--- src/rtl/rule_cfg_master.sv ---
// Rule-bus initiator: turns host WRITE/READ/FILL commands into rule wren/rden pulses and returns one response per command.
// Define RULE_CFG_READBACK_CHK_EN to read back and compare every written beat.
module rule_cfg_master #(
  parameter int ADDR_W      = 32,
  parameter int DATA_W      = 32,
  parameter int LEN_W       = 8,
  parameter int TIMEOUT_CYC = 64
) (
  input  logic              i_clk,
  input  logic              i_rst,
  input  logic              i_cmd_valid,
  output logic              o_cmd_ready,
  input  logic [1:0]        i_cmd_op,
  input  logic [ADDR_W-1:0] i_cmd_addr,
  input  logic [DATA_W-1:0] i_cmd_wdata,
  input  logic [LEN_W-1:0]  i_cmd_len,
  output logic              o_rsp_valid,
  input  logic              i_rsp_ready,
  output logic [1:0]        o_rsp_status,
  output logic [DATA_W-1:0] o_rsp_data,
  output logic              o_rule_wren,
  output logic              o_rule_rden,
  output logic [ADDR_W-1:0] o_rule_addr,
  output logic [DATA_W-1:0] o_rule_wdata,
  input  logic              i_rule_rdata_valid,
  input  logic [DATA_W-1:0] i_rule_rdata
);

  localparam int TO_W = (TIMEOUT_CYC > 1) ? $clog2(TIMEOUT_CYC) : 1;

  localparam logic [1:0] OP_WRITE = 2'd0;
  localparam logic [1:0] OP_READ  = 2'd1;
  localparam logic [1:0] OP_FILL  = 2'd2;

  localparam logic [1:0] ST_OK       = 2'd0;
  localparam logic [1:0] ST_TIMEOUT  = 2'd1;
  localparam logic [1:0] ST_BADOP    = 2'd2;
  localparam logic [1:0] ST_MISMATCH = 2'd3;

  typedef enum logic [2:0] {S_IDLE, S_WR, S_FILL, S_RD, S_RD_WAIT, S_RSP} state_t;

  state_t            r_state, w_next;
  logic [1:0]        r_op;
  logic [ADDR_W-1:0] r_addr;
  logic [DATA_W-1:0] r_wdata;
  logic [LEN_W-1:0]  r_len;
  logic [LEN_W-1:0]  r_beats;
  logic [TO_W-1:0]   r_to_cnt;
  logic [1:0]        r_rsp_status;
  logic [DATA_W-1:0] r_rsp_data;

  logic             w_accept;
  logic             w_fill_last;
  logic             w_to_last;
  logic [LEN_W-1:0] w_beats_inc;

  assign w_accept    = i_cmd_valid && (r_state == S_IDLE);
  assign w_fill_last = (r_beats == r_len - LEN_W'(1));
  assign w_to_last   = (r_to_cnt == TO_W'(TIMEOUT_CYC - 1));
  assign w_beats_inc = r_beats + LEN_W'(1);

`ifdef RULE_CFG_READBACK_CHK_EN
  logic w_rb_match;
  assign w_rb_match = (i_rule_rdata == r_wdata);
`endif

  // NOTE: sequential state uses non-blocking assignments so every register samples pre-edge values.
  always_ff @(posedge i_clk) begin
    if (i_rst) r_state <= S_IDLE;
    else       r_state <= w_next;
  end

  // NOTE: w_next gets its default before the case so no path leaves it unassigned (no latch).
  always_comb begin
    w_next = r_state;
    case (r_state)
      S_IDLE: begin
        if (w_accept) begin
          case (i_cmd_op)
            OP_WRITE: w_next = S_WR;
            OP_READ:  w_next = S_RD;
            OP_FILL:  w_next = (i_cmd_len == '0) ? S_RSP : S_FILL;
            default:  w_next = S_RSP;
          endcase
        end
      end
`ifdef RULE_CFG_READBACK_CHK_EN
      S_WR:   w_next = S_RD;
      S_FILL: w_next = S_RD;
`else
      S_WR:   w_next = S_RSP;
      S_FILL: w_next = w_fill_last ? S_RSP : S_FILL;
`endif
      S_RD:   w_next = S_RD_WAIT;
      S_RD_WAIT: begin
        if (i_rule_rdata_valid) begin
`ifdef RULE_CFG_READBACK_CHK_EN
          // A passing readback of a non-final FILL beat continues with the next write.
          if (r_op == OP_FILL && w_rb_match && !w_fill_last) w_next = S_FILL;
          else                                                w_next = S_RSP;
`else
          w_next = S_RSP;
`endif
        end else if (w_to_last) begin
          w_next = S_RSP;
        end
      end
      S_RSP:   if (i_rsp_ready) w_next = S_IDLE;
      default: w_next = S_IDLE;
    endcase
  end

  always_ff @(posedge i_clk) begin
    if (i_rst) begin
      r_op         <= '0;
      r_addr       <= '0;
      r_wdata      <= '0;
      r_len        <= '0;
      r_beats      <= '0;
      r_to_cnt     <= '0;
      r_rsp_status <= ST_OK;
      r_rsp_data   <= '0;
    end else begin
      case (r_state)
        S_IDLE: begin
          if (w_accept) begin
            r_op         <= i_cmd_op;
            r_addr       <= i_cmd_addr;
            r_wdata      <= i_cmd_wdata;
            r_len        <= i_cmd_len;
            r_beats      <= '0;
            r_rsp_status <= (i_cmd_op == 2'd3) ? ST_BADOP : ST_OK;
            r_rsp_data   <= '0;
          end
        end
`ifndef RULE_CFG_READBACK_CHK_EN
        S_FILL: begin
          r_addr     <= r_addr + ADDR_W'(1);
          r_beats    <= w_beats_inc;
          r_rsp_data <= DATA_W'(w_beats_inc);
        end
`endif
        S_RD: r_to_cnt <= '0;
        S_RD_WAIT: begin
          r_to_cnt <= r_to_cnt + TO_W'(1);
          if (i_rule_rdata_valid) begin
            if (r_op == OP_READ) begin
              r_rsp_status <= ST_OK;
              r_rsp_data   <= i_rule_rdata;
            end
`ifdef RULE_CFG_READBACK_CHK_EN
            else if (w_rb_match) begin
              if (r_op == OP_FILL) begin
                r_addr     <= r_addr + ADDR_W'(1);
                r_beats    <= w_beats_inc;
                r_rsp_data <= DATA_W'(w_beats_inc);
              end
            end else begin
              r_rsp_status <= ST_MISMATCH;
              r_rsp_data   <= (r_op == OP_WRITE) ? i_rule_rdata : DATA_W'(r_beats);
            end
`endif
          end else if (w_to_last) begin
            r_rsp_status <= ST_TIMEOUT;
            r_rsp_data   <= (r_op == OP_FILL) ? DATA_W'(r_beats) : '0;
          end
        end
        default: ;
      endcase
    end
  end

  assign o_cmd_ready  = (r_state == S_IDLE);
  assign o_rsp_valid  = (r_state == S_RSP);
  assign o_rsp_status = r_rsp_status;
  assign o_rsp_data   = r_rsp_data;
  assign o_rule_wren  = (r_state == S_WR) || (r_state == S_FILL);
  assign o_rule_rden  = (r_state == S_RD);
  assign o_rule_addr  = r_addr;
  assign o_rule_wdata = r_wdata;

endmodule

--- config.mk ---
export PLATFORM = asap7
export DESIGN_NAME = rule_cfg_master
export DESIGN_NICKNAME = d
export VERILOG_FILES = /design/src/rtl/rule_cfg_master.sv
export SDC_FILE = /design/constraint.sdc
export NUM_CORES = 1
export LEC_CHECK = 0
export BUFFER_PORTS_ARGS = -buffer_cell BUFx2_ASAP7_75t_R
export CORE_UTILIZATION = 35
export CORNER = TC
export DETAILED_ROUTE_END_ITERATION = 8
export GPL_TIMING_DRIVEN = 0
export REMOVE_ABC_BUFFERS = 1
export SKIP_CTS_REPAIR_TIMING = 1
export SYNTH_ARGS = -nofsm -noshare
export SYNTH_HDL_FRONTEND = slang
export SYNTH_SLANG_ARGS = --single-unit
--- constraint.sdc ---
# times in ps, capacitances in fF
create_clock -name i_clk -period 339 [get_ports i_clk]
set_input_delay 33.9 -clock i_clk [delete_from_list [all_inputs] [get_ports i_clk]]
set_output_delay 33.9 -clock i_clk [all_outputs]
set_load 0.5 [all_outputs]
--- asap7_excerpts/config.mk ---
# From asap7/config.mk (excerpt)
# The design's config.mk overrides what is set with ?=.
export DONT_USE_CELLS          = *x1p*_ASAP7* *xp*_ASAP7*
export DONT_USE_CELLS          += SDF* ICG*
export PLACE_DENSITY ?= 0.60
export MIN_ROUTING_LAYER       ?= M2
export MIN_CLK_ROUTING_LAYER   ?= M4
export MAX_ROUTING_LAYER       ?= M7
--- asap7_excerpts/tech.lef ---
# From asap7/lef/asap7_tech_1x_201209.lef (excerpt)
LAYER M1
  TYPE ROUTING ;
  DIRECTION VERTICAL ;
  PITCH 0.036 ;
  WIDTH 0.018 ;
END M1
LAYER M2
  TYPE ROUTING ;
  DIRECTION HORIZONTAL ;
  WIDTH 0.018 ;
  PITCH 0.045 0.036 ;
END M2
LAYER M3
  TYPE ROUTING ;
  DIRECTION VERTICAL ;
  PITCH 0.036 ;
  WIDTH 0.018 ;
END M3
LAYER M4
  TYPE ROUTING ;
  DIRECTION HORIZONTAL ;
  PITCH 0.048 ;
  WIDTH 0.024 ;
END M4
LAYER M5
  TYPE ROUTING ;
  DIRECTION VERTICAL ;
  PITCH 0.048 ;
  WIDTH 0.024 ;
END M5
LAYER M6
  TYPE ROUTING ;
  DIRECTION HORIZONTAL ;
  PITCH 0.064 ;
  WIDTH 0.032 ;
END M6
LAYER M7
  TYPE ROUTING ;
  DIRECTION VERTICAL ;
  PITCH 0.064 ;
  WIDTH 0.032 ;
  TYPE ROUTING ;
  DIRECTION VERTICAL ;
END M7
# From asap7/lef/asap7sc7p5t_28_R_1x_220121a.lef (excerpt)
SITE asap7sc7p5t
  CLASS CORE ;
  SIZE 0.054 BY 0.270 ;
END asap7sc7p5t
--- asap7_excerpts/setRC.tcl ---
# From asap7/setRC.tcl (excerpt)
# kohm/um and fF/um, for estimates until the routed wires are extracted.
set_layer_rc -layer M2 -resistance 4.62311E-02 -capacitance 1.84542E-01
set_layer_rc -layer M3 -resistance 3.63251E-02 -capacitance 1.53955E-01
set_layer_rc -layer M4 -resistance 2.03083E-02 -capacitance 1.89434E-01
set_layer_rc -layer M5 -resistance 1.93005E-02 -capacitance 1.71593E-01
set_layer_rc -layer M6 -resistance 1.18619E-02 -capacitance 1.76146E-01
set_layer_rc -layer M7 -resistance 1.25311E-02 -capacitance 1.47030E-01
set_wire_rc -signal -resistance 3.23151E-02 -capacitance 1.73323E-01
set_wire_rc -clock -resistance 5.13971E-02 -capacitance 1.44549E-01
--- asap7_excerpts/cells.lib ---
/* Parts of the Liberty data used for synthesis and timing (excerpt, values as in the source). It
   holds, for a selection of cell families, the type with the most total area after synthesis (run
   1). Some cells of the worst setup path after synthesis (run 1) are included. Some of that path's
   arcs have their delay table, with only the index points near the path's slews and loads. All
   files have the units and conditions of the first. Other cells, attributes and tables are omitted.
   */
/* asap7/lib/NLDM/asap7sc7p5t_AO_RVT_TT_nldm_211120.lib.gz */
library (asap7sc7p5t_AO_RVT_TT_nldm_211120) {
  delay_model : table_lookup;
  capacitive_load_unit (1,ff);
  leakage_power_unit : "1pW";
  time_unit : "1ps";
  voltage_unit : "1V";
  nom_temperature : 25;
  nom_voltage : 0.7;
  operating_conditions (PVT_0P7V_25C) {
    process : 1;
    temperature : 25;
    voltage : 0.7;
  }
  cell (AO21x1_ASAP7_75t_R) {
    area : 0.08748;
    leakage_power () {
      value : 121.333;
    }
    pin (Y) {
      direction : output;
      function : "(A1 * A2) + (B)";
    }
    pin (A1) {
      direction : input;
      capacitance : 0.556025;
    }
    pin (A2) {
      direction : input;
      capacitance : 0.57002;
    }
    pin (B) {
      direction : input;
      capacitance : 0.570737;
    }
  }
}
/* asap7/lib/NLDM/asap7sc7p5t_INVBUF_RVT_TT_nldm_220122.lib.gz */
library (asap7sc7p5t_INVBUF_RVT_TT_nldm_211120) {
  lu_table_template (delay_template_7x7_x1) {
    variable_1 : input_net_transition;
    variable_2 : total_output_net_capacitance;
  }
  cell (BUFx6f_ASAP7_75t_R) {
    area : 0.1458;
    pin (Y) {
      direction : output;
      function : "A";
      timing () {
        related_pin : "A";
        timing_sense : positive_unate;
        timing_type : combinational;
        cell_fall (delay_template_7x7_x1) {
          index_1 ("10, 20, 40");
          index_2 ("2.88, 5.76, 11.52");
          values ( \
            "17.6858, 19.9362, 23.7036", \
            "21.2604, 23.4789, 27.2467", \
            "27.2737, 29.6023, 33.501" \
          );
        }
      }
    }
    pin (A) {
      direction : input;
      capacitance : 1.20287;
    }
  }
}
/* asap7/lib/NLDM/asap7sc7p5t_OA_RVT_TT_nldm_211120.lib.gz */
library (asap7sc7p5t_OA_RVT_TT_nldm_211120) {
  cell (OA211x2_ASAP7_75t_R) {
    area : 0.11664;
    leakage_power () {
      value : 158.446;
    }
    pin (Y) {
      direction : output;
      function : "(A1 * B * C) + (A2 * B * C)";
    }
    pin (A1) {
      direction : input;
      capacitance : 0.488092;
    }
    pin (A2) {
      direction : input;
      capacitance : 0.516908;
    }
    pin (B) {
      direction : input;
      capacitance : 0.393812;
    }
    pin (C) {
      direction : input;
      capacitance : 0.404454;
    }
  }
}
/* asap7/lib/NLDM/asap7sc7p5t_SEQ_RVT_TT_nldm_220123.lib */
library (asap7sc7p5t_SEQ_RVT_TT_nldm_220123) {
  lu_table_template (delay_template_7x7) {
    variable_1 : input_net_transition;
    variable_2 : total_output_net_capacitance;
  }
  cell (DFFHQNx1_ASAP7_75t_R) {
    area : 0.2916;
    leakage_power () {
      value : 229.737;
    }
    pin (QN) {
      direction : output;
      function : "IQN";
      timing () {
        related_pin : "CLK";
        timing_sense : non_unate;
        timing_type : rising_edge;
        cell_fall (delay_template_7x7) {
          index_1 ("5, 10");
          index_2 ("2.88, 5.76, 11.52");
          values ( \
            "58.9449, 71.3712, 92.0028", \
            "60.6831, 73.1098, 93.7363" \
          );
        }
      }
    }
    pin (CLK) {
      direction : input;
      capacitance : 0.474736;
    }
    pin (D) {
      direction : input;
      capacitance : 0.558822;
    }
    ff (IQN,IQNN) {
      clocked_on : "CLK";
      next_state : "!D";
    }
  }
}
/* asap7/lib/NLDM/asap7sc7p5t_SIMPLE_RVT_TT_nldm_211120.lib.gz */
library (asap7sc7p5t_SIMPLE_RVT_TT_nldm_211120) {
  lu_table_template (delay_template_7x7_x1) {
    variable_1 : input_net_transition;
    variable_2 : total_output_net_capacitance;
  }
  cell (NAND3x1_ASAP7_75t_R) {
    area : 0.16038;
    pin (Y) {
      direction : output;
      function : "(!A) + (!B) + (!C)";
      timing () {
        related_pin : "C";
        timing_sense : negative_unate;
        timing_type : combinational;
        cell_rise (delay_template_7x7_x1) {
          index_1 ("20, 40");
          index_2 ("0.72, 1.44");
          values ( \
            "19.6811, 22.6392", \
            "26.6235, 30.1082" \
          );
        }
      }
    }
    pin (A) {
      direction : input;
      capacitance : 1.29358;
    }
    pin (B) {
      direction : input;
      capacitance : 1.26033;
    }
    pin (C) {
      direction : input;
      capacitance : 1.208;
    }
  }
  cell (OR4x1_ASAP7_75t_R) {
    area : 0.10206;
    pin (Y) {
      direction : output;
      function : "(A) + (B) + (C) + (D)";
      timing () {
        related_pin : "D";
        timing_sense : positive_unate;
        timing_type : combinational;
        cell_fall (delay_template_7x7_x1) {
          index_1 ("10, 20, 40");
          index_2 ("0.72, 1.44, 2.88");
          values ( \
            "37.6846, 41.7428, 48.3407", \
            "39.549, 43.6281, 50.2253", \
            "42.9612, 47.0284, 53.5922" \
          );
        }
      }
    }
    pin (A) {
      direction : input;
      capacitance : 0.596175;
    }
    pin (B) {
      direction : input;
      capacitance : 0.551855;
    }
    pin (C) {
      direction : input;
      capacitance : 0.547777;
    }
    pin (D) {
      direction : input;
      capacitance : 0.567232;
    }
  }
}
[Word level (Yosys, flattened, before mapping)]
Index checks and enable logic that the tools add are counted.
Operators by class
  add/subtract/negate cells: 4
  equal/unequal tests: 16
  mux-type cells: 25
  reductions and logical operators: 14
Operators with widths (count)
  2-to-1 mux 32 bit: 5
  one-hot mux 32 bit (3 select lines): 1
  one-hot mux 32 bit (2 select lines): 1
  adder 32 x 1 -> 32 bit (second input constant): 1
  2-to-1 mux 3 bit: 6
  one-hot mux 3 bit (6 select lines): 1
  2-to-1 mux 8 bit: 2
  one-hot mux 8 bit (2 select lines): 1
  one-hot mux 6 bit (2 select lines): 1
  2-to-1 mux 2 bit: 5
  one-hot mux 3 bit (3 select lines): 1
  adder 8 x 1 -> 8 bit (second input constant): 1
  equality test 8 bit: 1
  zero test 8 bit: 1
  AND reduction 4 bit: 2
  subtractor 8 x 1 -> 8 bit (second input constant): 1
  adder 6 x 1 -> 6 bit (second input constant): 1
  equality test 2 bit (second input constant): 3
  equality test 3 x 2 -> 1 bit (second input constant): 2
  equality test 3 bit (second input constant): 2
  equality test 6 bit (second input constant): 1
  != test 3 bit (second input constant): 2
  nonzero test 2 bit: 3
  equality test 2 x 1 -> 1 bit (second input constant): 2
  other kinds (10): 12
Storage, ports and cells
  flip-flop bits (word level): 125
  input port bits: 111
  logic and storage cells: 68

[Depth between registers and ports, before layout]
Gate-level depths: netlist (run 1).
  depth after elaboration: 5
  depth in mapped cells: 8

[Worst setup path before layout (run 1)]
OpenSTA, ideal clock, no wires.
  path type: reg2reg
  from: register r_addr[3] (netlist: o_rule_addr[3])
  to: register r_addr[28] (netlist: o_rule_addr[28])
  setup time: 20.6 ps
  arrival time: 360.0 ps
  data required time: 318.4 ps
  slack: -41.6 ps
  cell stages (with the launch flop): 9
  path buffers: 2
  period minus slack after synthesis: 380.6 ps
  path through: DFFHQNx1 > OR5x1 > OR5x1 > BUFx3 > OR4x1 > BUFx6f > OR3x1 > NAND3x1 > AND4x1
On the way
  cells in the longest elaborated chain, start to end: 2
Ends and longest elaborated chain
  from (decl): line 44  | logic [ADDR_W-1:0] r_addr;
  from (signal assigned): line 128  | r_addr <= i_cmd_addr;
  from (signal assigned): line 138  | r_addr <= r_addr + ADDR_W'(1);
  adder 32 x 1 -> 32 bit: line 138
  one-hot mux 32 bit (2 select lines): line 124  | case (r_state)
No other way between the ends.
A chain may end at the register's enable or synchronous reset.

[Worst setup path in the final report (run 1)]
  from: register r_addr[1] (netlist: o_rule_addr[1])
  to: register r_addr[26] (netlist: o_rule_addr[26])
The elaborated chain is that of the path after synthesis.

[Use of the excerpt's cells after synthesis (run 1)]
Cells by type
  DFFHQNx1: count 125, area of all instances 36.450 µm²
  OA211x2: count 63, area of all instances 7.348 µm²
  AO21x1: count 72, area of all instances 6.299 µm²
  OR4x1: count 16, area of all instances 1.633 µm²
  NAND3x1: count 3, area of all instances 0.481 µm²
  BUFx6f: count 1, area of all instances 0.146 µm²
  other types (25): count 516, area of all instances 43.667 µm²
  all cells: count 796, area of all instances 96.024 µm²

[Worst setup path after synthesis (run 1), arc by arc]
OpenSTA, ideal clock, no wires.
Start of the path
  path type: reg2reg
  launch clock arrival: 0.0 ps
Arc by arc
  DFFHQNx1: timing arc CLK->QN, transitions rise->fall, slew at the input 0.0 ps, load 3.27 fF, arc delay 58.9 ps, arrival at the output 58.9 ps
  OR5x1: timing arc D->Y, transitions fall->fall, slew at the input 37.5 ps, load 4.22 fF, arc delay 68.3 ps, arrival at the output 127.2 ps
  OR5x1: timing arc D->Y, transitions fall->fall, slew at the input 40.3 ps, load 0.63 fF, arc delay 50.9 ps, arrival at the output 178.0 ps
  BUFx3: timing arc A->Y, transitions fall->fall, slew at the input 15.6 ps, load 4.89 fF, arc delay 25.2 ps, arrival at the output 203.2 ps
  OR4x1: timing arc D->Y, transitions fall->fall, slew at the input 15.7 ps, load 1.75 fF, arc delay 44.2 ps, arrival at the output 247.5 ps
  BUFx6f: timing arc A->Y, transitions fall->fall, slew at the input 21.4 ps, load 7.59 fF, arc delay 25.1 ps, arrival at the output 272.6 ps
  OR3x1: timing arc B->Y, transitions fall->fall, slew at the input 13.5 ps, load 2.29 fF, arc delay 36.5 ps, arrival at the output 309.1 ps
  NAND3x1: timing arc C->Y, transitions fall->rise, slew at the input 22.7 ps, load 0.55 fF, arc delay 19.9 ps, arrival at the output 329.0 ps
  AND4x1: timing arc C->Y, transitions rise->rise, slew at the input 20.0 ps, load 0.56 fF, arc delay 31.0 ps, arrival at the output 360.0 ps
At the end point
  arrival time: 360.0 ps
  data required time: 318.4 ps
  slack: -41.6 ps

==> qor.csv, run 1 <==
stage;metric;value;unit
placed_design;Post-DP Area;112;um2
sta;final setup vio count;8;
clock_tree;maximum buffer depth of the clock tree;2;
worst_setup_path;Setup CP Type;flop to flop;
worst_setup_path;RR Endpoint;o_rule_addr[26]$_SDFFE_PP0P_;
sta;Rel. slew slack;34.1;%
pwr;Clk network pwr share;30.6;%
global_routing;first-pass GRT wire length;3720;um
clock_tree;Clock Root Buffer;BUFx4;
global_routing;Total GRT Usage;8.36;%
min_path;Endpoint, Worst Hold;o_rsp_data[7]$_SDFFE_PP0P_;
final_layout;commonest non-fill, non-tap cell in the layout;BUFx2;
pwr;Comb pwr share;34.5;%
final_layout;share of cells above drive strength 1;51.7;%
worst_setup_path;Worst R2R Setup Slack;-28;ps
final_layout;final instance area;133;um2
pwr;Reg power frac;34.9;%
synthesis;sequential share of the synthesized area;38.0;%
run;Max-Cap Viols;0;
synthesis;top post-synthesis cells by area;DFFHQNx1 (38%), OA211x2 (7.7%), AO21x1 (6.6%), INVx1 (6.3%), OA21x2 (5.2%);
global_routing;total gr overflow;0;
sta;worst-case clock skew;5.93;ps
synthesis;Post-synth top flop;DFFHQNx1;
synthesis;Async S/R FF share, synth;0;%
synthesis;Mapped Cells;796;
clock_tree;Clk pin slew, worst setup/hold paths;16;ps
pwr;Internal;1200;uW
drt;number of routed nets with antenna violations;0;
worst_setup_path;Setup crit start kind;flop;
synthesis;Synth cell types;31;
synthesis;Ys Warns;1;
drt;DRC Markers;0;
sta;slew at the pin with the worst max-slew slack;211;ps
floorplanning;Initial Util;35.3;%
clock_tree;Skew-Pair Late Insertion Delay;84;ps
placed_design;dpl hpwl;1690;um
floorplanning;die area;345;um2
sta;fin worst setup slack;-27.9;ps
final_layout;final layout net count;1268;
drt;Vias;8613;
floorplanning;# rows;61;
min_path;Hold Crit Start;i_rule_rdata[7];
min_path;Hold Path Depth;4;
floorplanning;die height;18.6;um
final_layout;n_diodes;0;
clock_tree;H-tree levels;4;
worst_setup_path;Worst R2R Path Depth;7;
synthesis;mean area per synthesized cell;0.121;um2
synthesis;Synth area leader;DFFHQNx1;
min_path;Hold Crit Class;input pin to flop;
pwr;NetSw;542;uW
pwr;maximum vdd drop;5120;uV
drt;number of detailed-route iterations in the first pass;4;
floorplanning;core area;272;um2
final_layout;post-layout util;48.8;%
global_routing;number of global-route vias before repair;7374;
pwr;power per cell area;13100;nW/um2
run_status;failing checks;negative setup slack;
run_status;status;finished, violations left;
sta;Final min period;367;ps
sta;f_max;2730;MHz
sta;TNS Setup;-151;ps
worst_setup_path;CP Max Fanout;5;
placed_design;routability cong.;0.525;
synthesis;Post-Syn Area;96.0;um2
pwr;net switching fraction of the power;31.1;%
clock_tree;CTS tree;done;
final_layout;Area Growth Syn to Fin;38.4;%
drt;DR iter-0 viols;234;
sta;RSZ-0062 raised after global routing;yes;
drt;vias per cell;6.67;
synthesis;Seq cells post-synth;125;
drt;routed len/inst;2.03;um
sta;Slew Viols, Final;0;
placed_design;Port Buffer Count;212;
clock_tree;CTS Buf Count;17;
worst_setup_path;CP Capture Type;flop;
placed_design;pre-CTS setup slack;-223;ps
drt;final WL;2630;um
clock_tree;clk sinks;125;
floorplanning;Boundary Pins;213;
final_layout;most frequent cells in the layout;BUFx2 (357), INVx1 (137), DFFHQNx1 (123);
sta;Final Cycle Share;108;%
floorplanning;Die Span X;18.6;um
global_routing;largest net degree at the start of global routing;41;
worst_setup_path;Critical R2R Launch;o_rule_addr[1]$_SDFFE_PP0P_;
pwr;Lkg Pwr;0.124;uW
sta;Final Hold Viols;0;
synthesis;area share of the largest cell type after synthesis;38.0;%
worst_setup_path;CP arrival;444;ps
worst_setup_path;Critical Path RT;416;ps
[power groups by stage]
stage	Clock (uW)	Combinational [uW]	Sequential, uW
after floorplan	0	363	615
after global placement	0	514	623
after detailed placement	0	528	623
after CTS	538	530	609
after global routing	553	635	611
final	532	601	608
[cell usage after synthesis (9+ instances only)]
cell	n
NOR2x1	15
AND3x1	34
OR3x1	46
OAI22x1	12
BUFx2	56
AOI21x1	18
OR2x2	9
DFFHQNx1	125
AND2x2	34
OA211x2	63
OR4x1	16
AND4x1	9
INVx1	139
OAI21x1	13
OA21x2	49
NAND2x1	33
AO21x1	72
[worst max-delay path, stage by stage (launching register included)]
cell and delay [ps]:
DFFHQNx1 60, OR5x2 64, OR5x2 69, OR4x2 58
BUFx6f 24, OR3x1 27, OA211x2 35, OA21x2 19
[registers in the layout (all words and copies together), names as in the netlist]
signal / flops
r_state: 3
o_rsp_data: 32
o_rule_addr: 32
o_rsp_status: 2
r_to_cnt: 6
o_rule_wdata: 32
r_beats: 8
r_len: 8
r_op: 2
[how the worst max path moves through the flow]
stage / from / to / cells after the start
after floorplan: r_state[1]$_SDFFE_PP0P_ / o_rule_addr[4]$_SDFFE_PP0P_ / 4
after global placement: r_state[1]$_SDFFE_PP0P_ / o_rule_addr[4]$_SDFFE_PP0P_ / 4
after detailed placement: r_state[1]$_SDFFE_PP0P_ / o_rsp_data[8]$_SDFFE_PP0P_ / 5
after CTS: r_state[1]$_SDFFE_PP0P_ / o_rsp_data[7]$_SDFFE_PP0P_ / 5
after global routing: o_rule_addr[1]$_SDFFE_PP0P_ / o_rule_addr[26]$_SDFFE_PP0P_ / 7
final: o_rule_addr[1]$_SDFFE_PP0P_ / o_rule_addr[26]$_SDFFE_PP0P_ / 7
[metrics by stage]
stage,hold slack (ps),instances,total power (uW)
after floorplan,28.6,738,978
after global placement,58.7,1072,1140
after detailed placement,59.8,1080,1150
after CTS,-23.3,1112,1680
after global routing,-0.672,1292,1800
final,2.75,1292,1740
[logic make-up after synthesis]
kind of cell	Yosys count	synth area share (%)
xor gates and xnor gates	8	1.34
and+or+nand+nor	207	19.7
buffers and inverters	197	10.8
DFF	125	38.0
AOI/OAI and AO/OA	259	30.2
[cell type report]
| cell class | count | area [um2] |
|---|---|---|
| Inverter | 139 | 6.12 |
| Sequential cell | 125 | 36.5 |
| Fill cell | 1434 | 139 |
| Multi-Input combinational cell | 479 | 50.0 |
| Clock inverter | 8 | 0.744 |
| Tap cell | 122 | 3.56 |
| Clock buffer | 24 | 5.18 |
| Timing Repair Buffer | 395 | 30.8 |
[routing by layer]
metal	vias up	wire [um]	global-route usage (%)
M5	0	114	2.57
M2	4526	1060	19.4
M7	-	0	0
M1	3476	-	-
M4	116	251	3.61
M3	495	1200	15.6
M6	0	0	0
(Power assumes the default switching activity.)
==> run 2, diff against run 1 <==
Settings changed: CORE_UTILIZATION 35 to 45, PLACE_DENSITY_LB_ADDON from default to 0.1.
==> run 2 against run 1 <==
Against the previous run:
- the run still ends with negative setup slack unresolved
- via count up 0.56%
- non-clock buffer count is 1 lower
- clock power decreased by 11%
- flip-flop and latch count did not move
- power is 4.2% lower
- sequential power about the same
- combinational power shrank 2%
- sequential share of layout area increased by 0.32 points
- clock-buffer cell count grew 3
==> qor.csv, run 2 (same netlist as run 1, synthesis figures left out) <==
stage;metric;value;unit;change
run_status;status;finished, violations left;;unchanged
run_status;failing checks;negative setup slack;;unchanged
final_layout;commonest non-fill, non-tap cell in the layout;BUFx2;;unchanged
sta;slew at the pin with the worst max-slew slack;212;ps;was 211 ps
final_layout;share of cells above drive strength 1;51.9;%;was 51.7%
clock_tree;Skew-Pair Late Insertion Delay;86;ps;was 84 ps
clock_tree;H-tree levels;4;;unchanged
placed_design;Post-DP Area;112;um2;about the same
worst_setup_path;CP Capture Type;flop;;unchanged
floorplanning;Boundary Pins;213;;unchanged
floorplanning;core area;209;um2;was 272 um2
final_layout;n_diodes;0;;unchanged
placed_design;dpl hpwl;1570;um;was 1690 um
drt;routed len/inst;1.94;um;was 2.03 um
global_routing;Total GRT Usage;9.92;%;was 8.36%
worst_setup_path;CP arrival;456;ps;was 444 ps
global_routing;largest net degree at the start of global routing;41;;unchanged
clock_tree;CTS Buf Count;17;;unchanged
pwr;Lkg Pwr;0.123;uW;was 0.124 uW
sta;Final Cycle Share;112;%;was 108%
sta;Final min period;379;ps;was 367 ps
global_routing;grt M4 use;3.55;%;was 3.61%
global_routing;busiest grt layer;M2;;unchanged
global_routing;global-route track usage on M3;18.1;%;was 15.6%
global_routing;total gr overflow;0;;unchanged
sta;Rel. slew slack;33.9;%;was 34.1%
clock_tree;Clk pin slew, worst setup/hold paths;14;ps;was 16 ps
min_path;Hold Crit Class;input pin to flop;;unchanged
drt;number of routed nets with antenna violations;0;;unchanged
worst_setup_path;Worst R2R Path Depth;7;;unchanged
floorplanning;die area;276;um2;was 345 um2
floorplanning;Initial Util;46.0;%;was 35.3%
final_layout;final layout net count;1266;;was 1268
pwr;Overall Power;1670;uW;was 1740 uW
clock_tree;clk sinks;125;;unchanged
placed_design;Port Buffer Count;212;;unchanged
global_routing;GR Util M2;23.1;%;was 19.4%
final_layout;final instance area;131;um2;was 133 um2
final_layout;Area Growth Syn to Fin;36.8;%;was 38.4%
global_routing;number of global-route vias before repair;7281;;was 7374
pwr;maximum vdd drop;3950;uV;was 5120 uV
drt;DR iter-0 viols;204;;was 234
placed_design;pre-CTS setup slack;-216;ps;was -223 ps
placed_design;routability cong.;0.541;;was 0.525
clock_tree;maximum buffer depth of the clock tree;2;;unchanged
worst_setup_path;Setup CP Type;flop to flop;;unchanged
final_layout;area of the multi-input gates;50.0;um2;unchanged
floorplanning;die height;16.6;um;was 18.6 um
floorplanning;# rows;53;;was 61
final_layout;Post-Layout Cell Count;1272;;was 1292
final_layout;Filler cells;1208;;was 1434
sta;f_max;2640;MHz;was 2730 MHz
worst_setup_path;Critical Path RT;416;ps;about the same
worst_setup_path;CP Max Fanout;7;;was 5
run;Max-Cap Viols;0;;unchanged
min_path;Hold Path Depth;4;;unchanged
sta;RSZ-0062 raised after global routing;yes;;unchanged
final_layout;sequential cell area;36.5;um2;unchanged
pwr;power per cell area;12700;nW/um2;was 13100 nW/um2
clock_tree;Clock Root Buffer;BUFx4;;unchanged
sta;fin worst setup slack;-40.3;ps;was -27.9 ps
drt;number of detailed-route iterations in the first pass;4;;unchanged
sta;Final Hold Viols;0;;unchanged
drt;vias per cell;6.81;;was 6.67
drt;Vias;8661;;was 8613
worst_setup_path;Setup crit start kind;flop;;unchanged
final_layout;most frequent cells in the layout;BUFx2 (358), INVx1 (137), DFFHQNx1 (123);;was BUFx2 (357), INVx1 (137), DFFHQNx1 (123)
sta;Slew Viols, Final;0;;unchanged
placed_design;Inst Count DP;1063;;was 1080
floorplanning;Die Span X;16.6;um;was 18.6 um
global_routing;first-pass GRT wire length;3580;um;was 3720 um
drt;DRC Markers;0;;unchanged
drt;final WL;2470;um;was 2630 um
sta;TNS Setup;-248;ps;was -151 ps
clock_tree;CTS tree;done;;unchanged
sta;worst-case clock skew;8.81;ps;was 5.93 ps
sta;final setup vio count;10;;was 8
run 2: metal layers:
metal  vias to the layer above  routed length, um
M7                           -                  0
M6                           0                  0
M5                           0                123
M4                         136                220
M3                         507               1150
M2                        4551                984
M1                        3467                  -
run 2: path summary, 6_finish.rpt:
path / slack, ps / from / endpoint
worst max register to register: -40 / o_rule_addr[2]$_SDFFE_PP0P_ / o_rule_addr[26]$_SDFFE_PP0P_
worst max-delay path: -40 / o_rule_addr[2]$_SDFFE_PP0P_ / o_rule_addr[26]$_SDFFE_PP0P_
worst min register to register: 59 / o_rsp_data[4]$_SDFFE_PP0P_ / o_rsp_data[4]$_SDFFE_PP0P_
worst min-delay path: 3 / i_rule_rdata[3] / o_rsp_data[3]$_SDFFE_PP0P_
run 2: cell type report:
cell class	instances	area share [%]
clock inverter	3	0.166
sequential	125	27.8
tap	106	2.35
timing repair buffer	394	23.2
clock buffer	27	3.79
inverter	139	4.67
multi-input combinational	478	38.1
run 2: critical path: stages (launching register included):
cell,delay [ps]
DFFHQNx1,62
OR5x1,66
OR5x2,75
OR4x2,58
BUFx3,24
OR3x1,27
OA211x2,35
OA21x2,19
run 2: where the power goes:
part	internal (uW)	leakage (uW)	switching, uW
Sequential	555	0.0281	54.3
Clock	300	0.00751	173
Combinational	306	0.0872	281
Total	1160	0.123	508
run 2: through the flow:
| step | utilization, % | hold WS, ps |
|---|---|---|
| 3_3_place_gp | 52.8 | 58.7 |
| 3_5_place_dp | 53.6 | 58.0 |
| 5_1_grt | 63.0 | -0.219 |
| 4_1_cts | 56.1 | -22.3 |
| 2_1_floorplan | - | 28.6 |
| 6_report | 63.0 | 2.77 |
==> run 3, diff against run 2 <==
Settings changed: CORE_ASPECT_RATIO from default to 1.2.
==> run 3 against run 2 <==
Against the previous run:
- the run still ends with negative setup slack unresolved
- highest routed layer unchanged
- sequential power about the same
- clock-buffer cell count down 2
- non-clock buffer count up 5
- power up 5.6%
- critical path type unchanged
- flip-flop and latch count unchanged
==> qor.csv, run 3 (same netlist as run 1, synthesis figures left out) <==
stage;metric;value;unit;change
worst_setup_path;Crit. Startpoint;o_rule_addr[0]$_SDFFE_PP0P_;;was o_rule_addr[2]$_SDFFE_PP0P_
final_layout;post-layout util;64.1;%;was 63.0%
sta;f_max;2640;MHz;about the same
drt;M3 WL post-DR;1200;um;was 1150 um
run_status;status;finished, violations left;;unchanged
clock_tree;Skew-Pair Late Insertion Delay;84;ps;was 86 ps
pwr;Clk network pwr share;31.7;%;was 28.3%
floorplanning;# rows;58;;was 53
global_routing;total gr overflow;0;;unchanged
final_layout;share of cells above drive strength 1;52.1;%;was 51.9%
placed_design;Inst Count DP;1073;;was 1063
sta;worst-case clock skew;5.72;ps;was 8.81 ps
placed_design;Post-DP Area;112;um2;about the same
pwr;NetSw;536;uW;was 508 uW
floorplanning;Boundary Pins;213;;unchanged
sta;Final Hold Viols;0;;unchanged
final_layout;final layout net count;1271;;was 1266
global_routing;first-pass GRT wire length;3540;um;was 3580 um
floorplanning;core area;208;um2;was 209 um2
sta;Final min period;378;ps;was 379 ps
global_routing;Total GRT Usage;9.88;%;was 9.92%
floorplanning;Initial Util;46.2;%;was 46.0%
worst_setup_path;CP arrival;448;ps;was 456 ps
pwr;Overall Power;1760;uW;was 1670 uW
worst_setup_path;Critical R2R Launch;o_rule_addr[0]$_SDFFE_PP0P_;;was o_rule_addr[2]$_SDFFE_PP0P_
drt;wire length on M2;931;um;was 984 um
placed_design;Port Buffer Count;212;;unchanged
global_routing;largest net degree at the start of global routing;41;;unchanged
sta;Rel. slew slack;35.4;%;was 33.9%
clock_tree;clk sinks;125;;unchanged
drt;final WL;2480;um;was 2470 um
min_path;Hold Crit Start;i_rule_rdata[4];;was i_rule_rdata[3]
final_layout;commonest non-fill, non-tap cell in the layout;BUFx2;;unchanged
floorplanning;die area;276;um2;about the same
worst_setup_path;Setup CP Type;flop to flop;;unchanged
worst_setup_path;Critical Path RT;408;ps;was 416 ps
final_layout;Filler cells;1155;;was 1208
min_path;Hold Crit Class;input pin to flop;;unchanged
clock_tree;CTS Buf Count;17;;unchanged
clock_tree;H-tree levels;4;;unchanged
pwr;net switching fraction of the power;30.4;%;was 30.5%
global_routing;number of global-route vias before repair;7280;;was 7281
drt;DR iter-0 viols;193;;was 204
sta;final setup vio count;12;;was 10
sta;Final Cycle Share;112;%;about the same
clock_tree;Clock Root Buffer;BUFx4;;unchanged
clock_tree;maximum buffer depth of the clock tree;2;;unchanged
worst_setup_path;CP Capture Type;flop;;unchanged
drt;DRC Markers;0;;unchanged
clock_tree;CTS tree;done;;unchanged
sta;Slew Viols, Final;0;;unchanged
sta;slew at the pin with the worst max-slew slack;207;ps;was 212 ps
pwr;Reg power frac;34.5;%;was 36.5%
final_layout;most frequent cells in the layout;BUFx2 (366), INVx1 (137), DFFHQNx1 (123);;was BUFx2 (358), INVx1 (137), DFFHQNx1 (123)
pwr;Internal;1220;uW;was 1160 uW
final_layout;Post-Layout Cell Count;1289;;was 1272
drt;routed len/inst;1.93;um;was 1.94 um
final_layout;final instance area;133;um2;was 131 um2
drt;number of detailed-route iterations in the first pass;4;;unchanged
pwr;Comb pwr share;33.8;%;was 35.2%
sta;RSZ-0062 raised after global routing;yes;;unchanged
worst_setup_path;CP Max Fanout;5;;was 7
final_layout;n_diodes;0;;unchanged
placed_design;pre-CTS setup slack;-224;ps;was -216 ps
drt;Vias;8717;;was 8661
sta;fin worst setup slack;-39.4;ps;was -40.3 ps
drt;number of routed nets with antenna violations;0;;unchanged
run_status;failing checks;negative setup slack;;unchanged
worst_setup_path;Setup crit start kind;flop;;unchanged
drt;vias per cell;6.76;;was 6.81
pwr;maximum vdd drop;3930;uV;was 3950 uV
clock_tree;Clk pin slew, worst setup/hold paths;15;ps;was 14 ps
drt;M4 WL;251;um;was 220 um
pwr;Lkg Pwr;0.124;uW;was 0.123 uW
floorplanning;die height;18.0;um;was 16.6 um
placed_design;dpl hpwl;1570;um;about the same
floorplanning;Die Span X;15.3;um;was 16.6 um
final_layout;Area Growth Syn to Fin;38.8;%;was 36.8%
run;Max-Cap Viols;0;;unchanged
pwr;power per cell area;13200;nW/um2;was 12700 nW/um2
placed_design;routability cong.;0.549;;was 0.541
[run 3: changes by cell type in the layout (fill, tap and decap cells not counted), moves of 2 or more]
cell	before	now
BUFx2	358	366
INVx5	0	2
BUFx3	27	21
BUFx24	1	4
[run 3: power by group through the flow]
stage / clock, uW / sequential, uW / combinational (uW)
after floorplan: 0 / 615 / 363
after global placement: 0 / 623 / 510
after detailed placement: 0 / 622 / 522
after CTS: 565 / 609 / 524
after global routing: 580 / 611 / 627
final: 559 / 607 / 595
[run 3: metrics by stage]
step	setup TNS, ps	hold WS [ps]
final	-290	2.41
after global routing	-357	0.123
after detailed placement	-17593	58.2
after CTS	-18123	-21.1
after floorplan	-13174	28.6
after global placement	-27489	58.4
[run 3: critical path, stage by stage (launching register included)]
cell and delay (ps):
DFFHQNx1 66, OR5x2 70, OR5x2 69, BUFx3 27, OR4x1 47, BUFx3 25
OAI21x1 11, AND3x1 26, OA21x2 21
[run 3: path summary, 6_finish.rpt]
kind                                       end  slack (ps)  cells after the start
setup / recovery  o_rule_addr[27]$_SDFFE_PP0P_         -39                      8
hold reg to reg     o_rsp_data[4]$_SDFFE_PP0P_          58                      1
hold / removal      o_rsp_data[4]$_SDFFE_PP0P_           2                      4
setup reg to reg  o_rule_addr[27]$_SDFFE_PP0P_         -39                      8
[run 3: cell type report]
cell class | instances | area (um2) | area share, %
Inverter | 139 | 6.12 | 4.59
Sequential cell | 125 | 36.5 | 27.4
Clock buffer | 25 | 5.63 | 4.22
Multi-Input combinational cell | 478 | 49.9 | 37.4
Timing Repair Buffer | 399 | 31.0 | 23.2
Tap cell | 116 | 3.38 | 2.54
Clock inverter | 7 | 0.860 | 0.645
[run 3: routing by layer]
| metal | share of wire (%) | track usage, % |
|---|---|---|
| M7 | 0 | 0 |
| M5 | 4.0 | 3.72 |
| M2 | 37 | 22.3 |
| M6 | 0 | 0 |
| M4 | 10 | 3.99 |
| M3 | 48 | 18.6 |
